<file path="src/rtl/cacheline_adapter_if.sv">
// Cache fill port (dfp_*) and banked memory burst port (bmem_*) of the cacheline adapter.
// The slave modport is the adapter's view; master is the cache/memory environment.
interface cacheline_adapter_if #(
  parameter int unsigned ADDR_W = 32,
  parameter int unsigned LINE_W = 256,
  parameter int unsigned BEAT_W = 64
);
  logic [ADDR_W-1:0] dfp_addr;
  logic              dfp_read;
  logic              dfp_write;
  logic [LINE_W-1:0] dfp_wdata;
  logic [LINE_W-1:0] dfp_rdata;
  logic              dfp_resp;

  logic [ADDR_W-1:0] bmem_addr;
  logic              bmem_read;
  logic              bmem_write;
  logic [BEAT_W-1:0] bmem_wdata;
  logic              bmem_ready;
  logic [ADDR_W-1:0] bmem_raddr;
  logic [BEAT_W-1:0] bmem_rdata;
  logic              bmem_rvalid;

  modport slave (
    input  dfp_addr, dfp_read, dfp_write, dfp_wdata,
    output dfp_rdata, dfp_resp,
    output bmem_addr, bmem_read, bmem_write, bmem_wdata,
    input  bmem_ready, bmem_raddr, bmem_rdata, bmem_rvalid
  );

  modport master (
    output dfp_addr, dfp_read, dfp_write, dfp_wdata,
    input  dfp_rdata, dfp_resp,
    input  bmem_addr, bmem_read, bmem_write, bmem_wdata,
    output bmem_ready, bmem_raddr, bmem_rdata, bmem_rvalid
  );
endinterface

</file>
<file path="src/rtl/cacheline_adapter.sv">
// Converts one cache-line request into a BEATS-long burst on the banked memory port,
// assembling read beats into a line or serialising a latched line into write beats.
module cacheline_adapter #(
  parameter int unsigned LINE_W = 256,
  parameter int unsigned BEAT_W = 64,
  parameter int unsigned ADDR_W = 32
) (
  input logic                 clk,
  input logic                 rst,
  cacheline_adapter_if.slave  bus
);
  localparam int unsigned BEATS  = LINE_W / BEAT_W;
  localparam int unsigned CNT_W  = $clog2(BEATS);
  localparam int unsigned SEL_W  = $clog2(LINE_W);
  localparam int unsigned BSH    = $clog2(BEAT_W);
  localparam logic [ADDR_W-1:0] OFF_MASK = ADDR_W'(LINE_W / 8 - 1);

  localparam logic [2:0] S_IDLE    = 3'd0;
  localparam logic [2:0] S_RD_CMD  = 3'd1;
  localparam logic [2:0] S_RD_DATA = 3'd2;
  localparam logic [2:0] S_WR_BEAT = 3'd3;
  localparam logic [2:0] S_DONE    = 3'd4;

  logic [2:0]        r_state;
  logic [CNT_W-1:0]  r_cnt;
  logic [ADDR_W-1:0] r_addr;
  logic [LINE_W-1:0] r_line;
  logic [LINE_W-1:0] r_rdata;
  logic              r_is_wr;

  logic [ADDR_W-1:0] w_line_addr;
  logic [SEL_W-1:0]  w_base;
  logic              w_last;
  logic              w_beat_hit;
  logic [LINE_W-1:0] w_line_merged;

  assign w_line_addr = bus.dfp_addr & ~OFF_MASK;
  assign w_base      = SEL_W'(r_cnt) << BSH;
  assign w_last      = (r_cnt == CNT_W'(BEATS - 1));
  // Only beats tagged with this line's base address belong to the current burst.
  assign w_beat_hit  = bus.bmem_rvalid && (bus.bmem_raddr == r_addr);

  always_comb begin
    w_line_merged = r_line;
    w_line_merged[w_base +: BEAT_W] = bus.bmem_rdata;
  end

  always_ff @(posedge clk or negedge rst) begin
    if (!rst) begin
      r_state <= S_IDLE;
      r_cnt   <= '0;
      r_addr  <= '0;
      r_line  <= '0;
      r_rdata <= '0;
      r_is_wr <= 1'b0;
    end else begin
      case (r_state)
        S_IDLE: begin
          if (bus.dfp_write) begin
            r_addr  <= w_line_addr;
            r_line  <= bus.dfp_wdata;
            r_cnt   <= '0;
            r_is_wr <= 1'b1;
            r_state <= S_WR_BEAT;
          end else if (bus.dfp_read) begin
            r_addr  <= w_line_addr;
            r_cnt   <= '0;
            r_is_wr <= 1'b0;
            r_state <= S_RD_CMD;
          end
        end
        S_RD_CMD: begin
          if (bus.bmem_ready) r_state <= S_RD_DATA;
        end
        S_RD_DATA: begin
          if (w_beat_hit) begin
            r_line <= w_line_merged;
            r_cnt  <= r_cnt + 1'b1;
            if (w_last) begin
              r_rdata <= w_line_merged;
              r_state <= S_DONE;
            end
          end
        end
        S_WR_BEAT: begin
          if (bus.bmem_ready) begin
            r_cnt <= r_cnt + 1'b1;
            if (w_last) r_state <= S_DONE;
          end
        end
        S_DONE:  r_state <= S_IDLE;
        default: r_state <= S_IDLE;
      endcase
    end
  end

  // Completed read line stays visible across later writes; only a write's own DONE shows zero.
  assign bus.dfp_resp   = (r_state == S_DONE);
  assign bus.dfp_rdata  = (r_state == S_DONE && r_is_wr) ? '0 : r_rdata;
  assign bus.bmem_read  = (r_state == S_RD_CMD);
  assign bus.bmem_write = (r_state == S_WR_BEAT);
  assign bus.bmem_addr  = (r_state == S_RD_CMD || r_state == S_WR_BEAT) ? r_addr : '0;
  assign bus.bmem_wdata = (r_state == S_WR_BEAT) ? r_line[w_base +: BEAT_W] : '0;

endmodule

</file>
<file path="src/flat_wrapper.sv">
// flat-port wrapper written by rule: the top's interface ports become plain ports
module cacheline_adapter_flat 
#(
  parameter int unsigned LINE_W = 256,
  parameter int unsigned BEAT_W = 64,
  parameter int unsigned ADDR_W = 32
)
  (clk, rst, bus_dfp_addr, bus_dfp_read, bus_dfp_write, bus_dfp_wdata, bus_dfp_rdata, bus_dfp_resp, bus_bmem_addr, bus_bmem_read, bus_bmem_write, bus_bmem_wdata, bus_bmem_ready, bus_bmem_raddr, bus_bmem_rdata, bus_bmem_rvalid);
  cacheline_adapter_if #(.ADDR_W(ADDR_W), .LINE_W(LINE_W), .BEAT_W(BEAT_W)) bus_i ();
  input logic clk;
  input logic rst;
  input wire logic [$bits(bus_i.dfp_addr)-1:0] bus_dfp_addr;
  input wire logic [$bits(bus_i.dfp_read)-1:0] bus_dfp_read;
  input wire logic [$bits(bus_i.dfp_write)-1:0] bus_dfp_write;
  input wire logic [$bits(bus_i.dfp_wdata)-1:0] bus_dfp_wdata;
  output wire logic [$bits(bus_i.dfp_rdata)-1:0] bus_dfp_rdata;
  output wire logic [$bits(bus_i.dfp_resp)-1:0] bus_dfp_resp;
  output wire logic [$bits(bus_i.bmem_addr)-1:0] bus_bmem_addr;
  output wire logic [$bits(bus_i.bmem_read)-1:0] bus_bmem_read;
  output wire logic [$bits(bus_i.bmem_write)-1:0] bus_bmem_write;
  output wire logic [$bits(bus_i.bmem_wdata)-1:0] bus_bmem_wdata;
  input wire logic [$bits(bus_i.bmem_ready)-1:0] bus_bmem_ready;
  input wire logic [$bits(bus_i.bmem_raddr)-1:0] bus_bmem_raddr;
  input wire logic [$bits(bus_i.bmem_rdata)-1:0] bus_bmem_rdata;
  input wire logic [$bits(bus_i.bmem_rvalid)-1:0] bus_bmem_rvalid;
  assign bus_i.dfp_addr = bus_dfp_addr;
  assign bus_i.dfp_read = bus_dfp_read;
  assign bus_i.dfp_write = bus_dfp_write;
  assign bus_i.dfp_wdata = bus_dfp_wdata;
  assign bus_dfp_rdata = bus_i.dfp_rdata;
  assign bus_dfp_resp = bus_i.dfp_resp;
  assign bus_bmem_addr = bus_i.bmem_addr;
  assign bus_bmem_read = bus_i.bmem_read;
  assign bus_bmem_write = bus_i.bmem_write;
  assign bus_bmem_wdata = bus_i.bmem_wdata;
  assign bus_i.bmem_ready = bus_bmem_ready;
  assign bus_i.bmem_raddr = bus_bmem_raddr;
  assign bus_i.bmem_rdata = bus_bmem_rdata;
  assign bus_i.bmem_rvalid = bus_bmem_rvalid;
  cacheline_adapter #(.LINE_W(LINE_W), .BEAT_W(BEAT_W), .ADDR_W(ADDR_W)) u_core (.clk(clk), .rst(rst), .bus(bus_i));
endmodule
</file>
<file path="config.mk">
export PLATFORM = asap7
export DESIGN_NAME = cacheline_adapter_flat
export DESIGN_NICKNAME = d
export VERILOG_FILES = /design/src/rtl/cacheline_adapter_if.sv /design/src/rtl/cacheline_adapter.sv /design/src/flat_wrapper.sv
export SDC_FILE = /design/constraint.sdc
export NUM_CORES = 1
export LEC_CHECK = 0
export ABC_AREA = 1
export BUFFER_PORTS_ARGS = -buffer_cell BUFx2_ASAP7_75t_R
export CORE_MARGIN = 1
export CORE_UTILIZATION = 55
export CORNER = WC
export CTS_CLUSTER_SIZE = 25
export DETAILED_ROUTE_END_ITERATION = 10
export PLACE_DENSITY = 0.81
export SLEW_MARGIN = 20
export SYNTH_ARGS = -nofsm -noshare
export SYNTH_HDL_FRONTEND = slang
export SYNTH_SLANG_ARGS = --single-unit
</file>
<file path="constraint.sdc">
# times in ps, capacitances in fF
create_clock -name clk -period 540 [get_ports clk]
set_input_delay 81 -clock clk [delete_from_list [all_inputs] [get_ports clk]]
set_output_delay 81 -clock clk [all_outputs]
set_load 5 [all_outputs]
</file>
==> results.sh, run 1 <==
export IMPL_m2_usage=0.3726
export IMPL_p_switching_mw=2.444
export IMPL_grt_pass1_wl_mm=25.65
export IMPL_synth_cell_types=25
export IMPL_p_comb_frac=0.640
export IMPL_critPathArrivalTime_ps=533
export IMPL_ff2ff_path_depth=12
export IMPL_wl_per_cell_um=2.674
export IMPL_layout_nets=6847
export IMPL_utilization=0.7072
export IMPL_max_freq_mhz=1628
export IMPL_hp_class="input pin to flip-flop"
export IMPL_crit_required_ps=459
export IMPL_root_buffer="BUFx8"
export IMPL_synthCells=5028
export IMPL_place_area_um2=690.8
export IMPL_port_buffers=734
export IMPL_htreeDepth=2
export IMPL_vdd_drop_max_v=0.003961
export IMPL_gp_congestion=0.6248
export IMPL_area_growth_pct=27.70
export IMPL_r2r_end="u_core.r_line[209]$_DFFE_PN0P_"
export IMPL_r2r_start="u_core.r_cnt[0]$_DFFE_PN0P_"
export IMPL_finalSetupViolations=630
export IMPL_grt_max_degree=63
export IMPL_synth_top_area_frac=0.3427
export IMPL_core_um2=1089
export IMPL_intPower_mw=2.877
export IMPL_chipHeight_um=35.11
export IMPL_worstSetupEndpointType="primary output"
export IMPL_maxCapViolations=0
export IMPL_seq_area_frac_synth=0.3427
export IMPL_synth_seq_cells=545
export IMPL_clk_path_buf_depth=3
export IMPL_hold_path_endpoint="u_core.r_state[0]$_DFFE_PN0P_"
export IMPL_start_kind="flip-flop"
export IMPL_grt_pass1_vias=44660
export IMPL_numCtsBuffers=34
export IMPL_yosys_area_share_adder=0
export IMPL_p_sw_frac=0.4584
export IMPL_antennaDiodeCount=0
export IMPL_die_area_um2=1233
export IMPL_yosys_area_share_xor_xnor=0.004788
export IMPL_clock_latency_ps=140
export IMPL_clkTransAtPathRegs_ps=23
export IMPL_maxSlewHeadroom=0.2709
export IMPL_drv_slew=0
export IMPL_viasPerCell=7.428
export IMPL_top_usage_layer="M2"
export IMPL_synth_compound_area_share=0.2213
export IMPL_cp_cell_sequence="INVx2, NOR2x2, BUFx10, BUFx3, AO22x1, OA21x2, BUFx4f"
export IMPL_stdcell_count=6787
export IMPL_routed_wl_mm=18.15
export IMPL_die_w_um=35.11
export IMPL_drc=0
export IMPL_ant_nets=0
export IMPL_finalCriticalPeriod_ps=614.2
export IMPL_grt_use_m4=0.06396
export IMPL_initial_core_util=0.5538
export IMPL_outcome="finished with violations"
export IMPL_seq_area_um2=206.6
export IMPL_use_m3=0.3330
export IMPL_row_count=122
export IMPL_synth_area_leaders="DFFASRHQNx1 (34%), NAND2x1 (12%), OAI21x1 (10%)"
export IMPL_first_pass_iters=6
export IMPL_synthSimpleGateAreaFrac=0.3173
export IMPL_post_synth_top_area_cell="DFFASRHQNx1"
export IMPL_cts_tree="built"
export IMPL_synth_area_um2=602.9
export IMPL_worstMarginPinSlew_ps=233.3
export IMPL_fillers=4659
export IMPL_violations="setup timing"
export IMPL_regToRegSetupSlack_ps=-22
export IMPL_stdcell_area_um2=769.9
export IMPL_worstHoldStart="bus_dfp_read"
export IMPL_synth_area_per_cell_um2=0.1199
export IMPL_drt_iter0_markers=1115
export IMPL_synth_comb_area_leader="simple AND/OR/NAND/NOR gates"
export IMPL_hold_viol_final=0
export IMPL_finalCritPeriodShare=1.137
export IMPL_num_io_pins=745
export IMPL_power_density_nw_per_um2=6926
export IMPL_worst_slack_ps=-74.18
export IMPL_critPathKind="flip-flop to primary output"
export IMPL_fin_skew_ps=14.31
export IMPL_layout_drive_gt1_share=0.2996
export IMPL_slowest_delay_ps=117
export IMPL_clkPwrFrac=0.145
export IMPL_grt_use_total=0.1654
export IMPL_seq_power_share=0.215
export IMPL_grt_overflow=0
export IMPL_cts_sinks=545
export IMPL_rsz0062_at_grt="true"
export IMPL_p_leak_nw=10370
export IMPL_dp_cells=6544
export IMPL_dr_total_vias=50420
export IMPL_worstPathMaxFanout=8
export IMPL_crit_slowest_cell="DFFASRHQNx1"
export IMPL_yosysWarningCount=1
export IMPL_multiInputGateArea_um2=341.4
export IMPL_tns_ps=-19252
export IMPL_hold_depth=3
export IMPL_timing_hold_ws_ps=15.79
export IMPL_hpwl_mm=12.78
[layout make-up]
cell class | instances | share of cell area
clock buffer | 57 | 0.01843
clock inverter | 3 | 0.0003219
inverter | 828 | 0.04727
multi-input combinational | 3253 | 0.4434
sequential | 545 | 0.2683
tap | 306 | 0.01159
tie | 550 | 0.03125
timing repair buffer | 1245 | 0.1794
[layer usage]
layer / routed length (um) / up-vias
M7: 4 / -
M2: 5331 / 26770
M4: 3110 / 703
M5: 836 / 12
M6: 8 / 4
M3: 8859 / 4969
M1: - / 17960
[registers in the layout (all words and copies together), names as in the netlist]
| register | flops |
|---|---|
| u_core.r_addr | 27 |
| u_core.r_cnt | 2 |
| u_core.r_is_wr | 1 |
| u_core.r_line | 256 |
| u_core.r_rdata | 256 |
| u_core.r_state | 3 |
[worst max-delay path by stage]
stage                                   from                        endpoint  slack [ps]  cells after the start
2_1_floorplan  u_core.r_state[2]$_DFFE_PN0P_              bus_dfp_rdata[215]           8                      7
3_5_place_dp   u_core.r_addr[14]$_DFFE_PN0P_  u_core.r_line[205]$_DFFE_PN0P_          -9                     11
5_1_grt          u_core.r_cnt[0]$_DFFE_PN0P_              bus_bmem_wdata[16]        -102                      7
4_1_cts          u_core.r_cnt[0]$_DFFE_PN0P_              bus_bmem_wdata[16]         -84                      7
3_3_place_gp   u_core.r_addr[14]$_DFFE_PN0P_    u_core.r_line[9]$_DFFE_PN0P_          -2                     11
6_report         u_core.r_cnt[0]$_DFFE_PN0P_              bus_bmem_wdata[62]         -74                      7
[critical path, delay by kind of cell (launching register included)]
kind	cells	cell delay (ps)
and+or+nand+nor	1	31
buffers and inverters	4	156
AOI/OAI and AO/OA	2	87
DFF	1	117
[layout by cell type, fill, tap and decap left out, types with 2 or more instances in the layout]
cell type / count
AND3x1: 100
BUFx8: 10
BUFx3: 99
INVx3: 2
TIEHIx1: 545
OAI22x1: 7
BUFx6f: 370
AO22x1: 73
NOR2x2: 219
AO22x2: 56
AOI21x1: 2
OAI21x1: 521
XNOR2x2: 10
BUFx4: 8
INVx1: 822
BUFx2: 649
BUFx10: 11
BUFx4f: 9
DFFASRHQNx1: 545
OR2x2: 2
AO21x1: 544
NAND2x1: 809
XOR2x2: 8
INVx2: 3
BUFx16f: 32
AND2x2: 267
NOR3x1: 3
NAND3x1: 263
BUFx12f: 88
OR3x1: 2
BUFx5: 25
INVx4: 3
TIELOx1: 5
OA21x2: 66
NOR2x1: 297
[through the flow]
stage / power, mW / setup WS (ps)
2_1_floorplan: 3.767 / 8.331
4_1_cts: 5.180 / -83.61
3_3_place_gp: 4.200 / -2.180
3_5_place_dp: 4.232 / -8.878
5_1_grt: 5.495 / -101.7
6_report: 5.332 / -74.18
[Yosys cell counts]
cell type,n
TIELOx1,1
BUFx4,11
OR3x1,2
NAND2x1,809
AO22x1,129
NOR3x1,3
XNOR2x2,10
XOR2x2,8
OR2x2,2
OAI21x1,521
NAND3x1,263
AND2x2,268
AO21x1,544
AOI21x1,2
OAI22x1,7
BUFx6f,27
BUFx2,296
INVx1,828
AND3x1,102
TIEHIx1,1
OA21x2,66
AOI22x1,1
BUFx3,66
NOR2x1,516
DFFASRHQNx1,545
[cells by family after synthesis]
family	Yosys count
other cells	2
compound gates	1270
buf+inv	1228
flops	545
simple gates	1965
xor+xnor	18
[power groups by stage]
stage | clock network, mW | registers (mW) | logic, mW
3_3_place_gp | 0 | 1.16 | 3.04
6_report | 0.771 | 1.15 | 3.41
3_5_place_dp | 0 | 1.16 | 3.07
4_1_cts | 0.770 | 1.15 | 3.26
2_1_floorplan | 0 | 1.16 | 2.61
5_1_grt | 0.798 | 1.16 | 3.54
[what timing repair did]
item                                   4_1_cts  5_1_grt
setup buffers                               61       42
endpoints found under the hold margin       65        0
cloned                                      27       11
setup endpoints to repair                  528      838
hold buffers                                56        0
pin swaps                                   65       28
Power figures use the tool's default switching activity.
==> run 2, diff against run 1 <==
==> constraint.sdc (replaced) <==
# times in ps, capacitances in fF
create_clock -name clk -period 540 [get_ports clk]
set_input_delay 0 -clock clk [delete_from_list [all_inputs] [get_ports clk]]
set_output_delay 0 -clock clk [all_outputs]
set_load 5 [all_outputs]
==> run 2 against run 1 <==
Against the previous run:
- the flow still finishes with violations (setup timing)
- die area unchanged
- maximum frequency is 9.6% higher
- sequential power hardly changed
- clock skew up 0.19 ps
- global-route usage up 2.3 points
- first-iteration DRC count rose by 31%
- total power grew 7.7%
- core utilization increased by 4.3 points
- critical path type is now flip-flop to flip-flop
- critical endpoint is now u_core.r_line[150]$_DFFE_PN0P_
==> results.sh, run 2 (synthesis results as in run 1) <==
export IMPL_outcome="finished with violations"
export IMPL_violations="setup timing"
export IMPL_power_density_nw_per_um2=7032
export IMPL_clkTransAtPathRegs_ps=25
export IMPL_r2r_start="u_core.r_addr[28]$_DFFE_PN0P_"
export IMPL_p_sw_frac=0.4554
export IMPL_final_common_cell="BUFx2"
export IMPL_critPathKind="flip-flop to flip-flop"
export IMPL_p_comb_frac=0.666
export IMPL_hold_depth=7
export IMPL_core_um2=1089
export IMPL_gp_congestion=0.6294
export IMPL_grt_pass1_wl_mm=29.54
export IMPL_wl_m2_mm=5.482
export IMPL_cts_tree="built"
export IMPL_antennaDiodeCount=0
export IMPL_max_freq_mhz=1785
export IMPL_die_area_um2=1233
export IMPL_fin_skew_ps=14.51
export IMPL_crit_slowest_cell="DFFASRHQNx1"
export IMPL_chipHeight_um=35.11
export IMPL_finalCritPeriodShare=1.038
export IMPL_p_switching_mw=2.615
export IMPL_top_layer_used="M7"
export IMPL_dr_total_vias=58750
export IMPL_worstSetupEndpointType="flip-flop"
export IMPL_hp_class="input pin to flip-flop"
export IMPL_root_buffer="BUFx8"
export IMPL_r2r_end="u_core.r_line[150]$_DFFE_PN0P_"
export IMPL_num_io_pins=745
export IMPL_timing_hold_ws_ps=8.236
export IMPL_maxSlewHeadroom=0.1939
export IMPL_hold_viol_final=0
export IMPL_worstMarginPinSlew_ps=258.0
export IMPL_grt_overflow=0
export IMPL_route_m3_wl_mm=10.46
export IMPL_grt_use_total=0.1888
export IMPL_ff2ff_path_depth=11
export IMPL_drt_iter0_markers=1460
export IMPL_rsz0062_at_grt="true"
export IMPL_wl_per_cell_um=2.677
export IMPL_slowest_delay_ps=126
export IMPL_die_w_um=35.11
export IMPL_initial_core_util=0.5538
export IMPL_regToRegSetupSlack_ps=-20
export IMPL_htreeDepth=2
export IMPL_intPower_mw=3.118
export IMPL_mostFrequentLayoutCells="BUFx2 (1953), INVx1 (819), NAND2x1 (791), DFFASRHQNx1 (545), TIEHIx1 (545)"
export IMPL_place_area_um2=685.8
export IMPL_routed_wl_mm=21.08
export IMPL_hpwl_mm=12.70
export IMPL_area_growth_pct=35.47
export IMPL_worstPathMaxFanout=10
export IMPL_stdcell_area_um2=816.8
export IMPL_top_regs="u_core.r_line: 256 flops, u_core.r_rdata: 256 flops, u_core.r_addr: 27 flops"
export IMPL_p_leak_nw=9527
export IMPL_dr_wl_m4_mm=3.930
export IMPL_clock_latency_ps=142
export IMPL_cts_sinks=545
export IMPL_finalSetupViolations=437
export IMPL_ant_nets=0
export IMPL_grt_max_degree=67
export IMPL_drv_slew=0
export IMPL_first_pass_iters=6
export IMPL_worst_slack_ps=-20.28
export IMPL_clk_path_buf_depth=3
export IMPL_crit_required_ps=642
export IMPL_layout_nets=7935
export IMPL_drc=0
export IMPL_row_count=122
export IMPL_grt_pass1_vias=52410
export IMPL_critPathArrivalTime_ps=662
export IMPL_worstHoldStart="bus_bmem_rdata[43]"
export IMPL_fillers=3867
export IMPL_cp_cell_sequence="NAND2x1, NAND2x1, NOR2x1, NAND2x1, NOR2x1, NAND2x2, NOR3x1, BUFx6f, BUFx2, OAI21x1, NAND2x1"
export IMPL_clkPwrFrac=0.134
export IMPL_seq_power_share=0.200
export IMPL_port_buffers=734
export IMPL_maxCapViolations=0
export IMPL_numCtsBuffers=34
export IMPL_vdd_drop_max_v=0.003872
export IMPL_viasPerCell=7.459
export IMPL_start_kind="flip-flop"
export IMPL_layout_drive_gt1_share=0.3712
export IMPL_hold_path_endpoint="u_core.r_rdata[43]$_DFFE_PN0P_"
export IMPL_finalCriticalPeriod_ps=560.3
export IMPL_cpMostUsedCell="NAND2x1"
==> run 2: cell types whose count changed in the layout (fill, tap and decap cells not counted), sizes merged <==
cell	before	now
INV	831	837
BUF	1302	2385
CKINVDC	0	1
==> run 2: power by group through the flow <==
stage	logic, mW	registers, mW	clock network, mW
3_3_place_gp	3.03	1.16	0
2_1_floorplan	2.61	1.16	0
3_5_place_dp	3.05	1.16	0
5_1_grt	3.93	1.16	0.791
6_report	3.82	1.15	0.772
4_1_cts	3.52	1.15	0.759
==> run 2: worst max-delay path: cells and delay by family (launching register included) <==
kind | cells | cell delay, ps
AOI/OAI and AO/OA | 1 | 32
DFF | 1 | 126
and+or+nand+nor | 8 | 242
buffers and inverters | 2 | 111
==> run 2: area by class of cell <==
| type | instances | area [um2] | area share |
|---|---|---|---|
| Timing Repair Buffer | 2333 | 196.7 | 0.2408 |
| Sequential cell | 545 | 206.6 | 0.2530 |
| Multi-Input combinational cell | 3253 | 329.6 | 0.4035 |
| Tap cell | 306 | 8.923 | 0.01092 |
| Tie cell | 550 | 24.06 | 0.02945 |
| Inverter | 828 | 36.44 | 0.04461 |
| Clock inverter | 10 | 1.050 | 0.001285 |
| Clock buffer | 52 | 13.44 | 0.01646 |
==> run 2: worst max-delay path by stage <==
stage / startpoint / end / slack, ps / depth (start not counted)
CTS: u_core.r_state[2]$_DFFE_PN0P_ / bus_dfp_rdata[150] / -11 / 7
detailed placement: u_core.r_addr[18]$_DFFE_PN0P_ / u_core.r_line[171]$_DFFE_PN0P_ / 1 / 11
global placement: u_core.r_addr[18]$_DFFE_PN0P_ / u_core.r_line[54]$_DFFE_PN0P_ / 12 / 11
floorplan: u_core.r_state[1]$_DFFE_PN0P_ / u_core.r_line[40]$_DFFE_PN0P_ / 47 / 9
global route: u_core.r_addr[13]$_DFFE_PN0P_ / u_core.r_rdata[68]$_DFFE_PN0P_ / -27 / 13
finish: u_core.r_addr[28]$_DFFE_PN0P_ / u_core.r_line[150]$_DFFE_PN0P_ / -20 / 11
==> run 2: per-stage QoR <==
| stage | setup slack, ps | TNS, ps | utilization | instances | power (mW) |
|---|---|---|---|---|---|
| floorplan | 46.56 | 0 | - | 5576 | 3.767 |
| detailed placement | 1.008 | 0 | 0.6300 | 6502 | 4.215 |
| CTS | -11.01 | -708.7 | 0.7343 | 7811 | 5.419 |
| global route | -26.91 | -7838 | 0.7503 | 7877 | 5.873 |
| global placement | 11.82 | 0 | 0.6300 | 6502 | 4.183 |
| finish | -20.28 | -2929 | 0.7503 | 7877 | 5.743 |
==> run 2: timing repair <==
action,in CTS,in global routing
setup endpoints to repair,388,809
cloned,7,25
hold buffers,1225,0
pin swaps,1,38
setup buffers,15,40
hold endpoints to repair,768,0
==> run 2: per-layer routing <==
| metal | vias to the layer above | global-route usage |
|---|---|---|
| M4 | 1091 | 0.07068 |
| M3 | 7310 | 0.3975 |
| M1 | 20140 | - |
| M7 | - | 0.0009910 |
| M2 | 30180 | 0.3963 |
| M5 | 23 | 0.05855 |
| M6 | 9 | 0.0006030 |
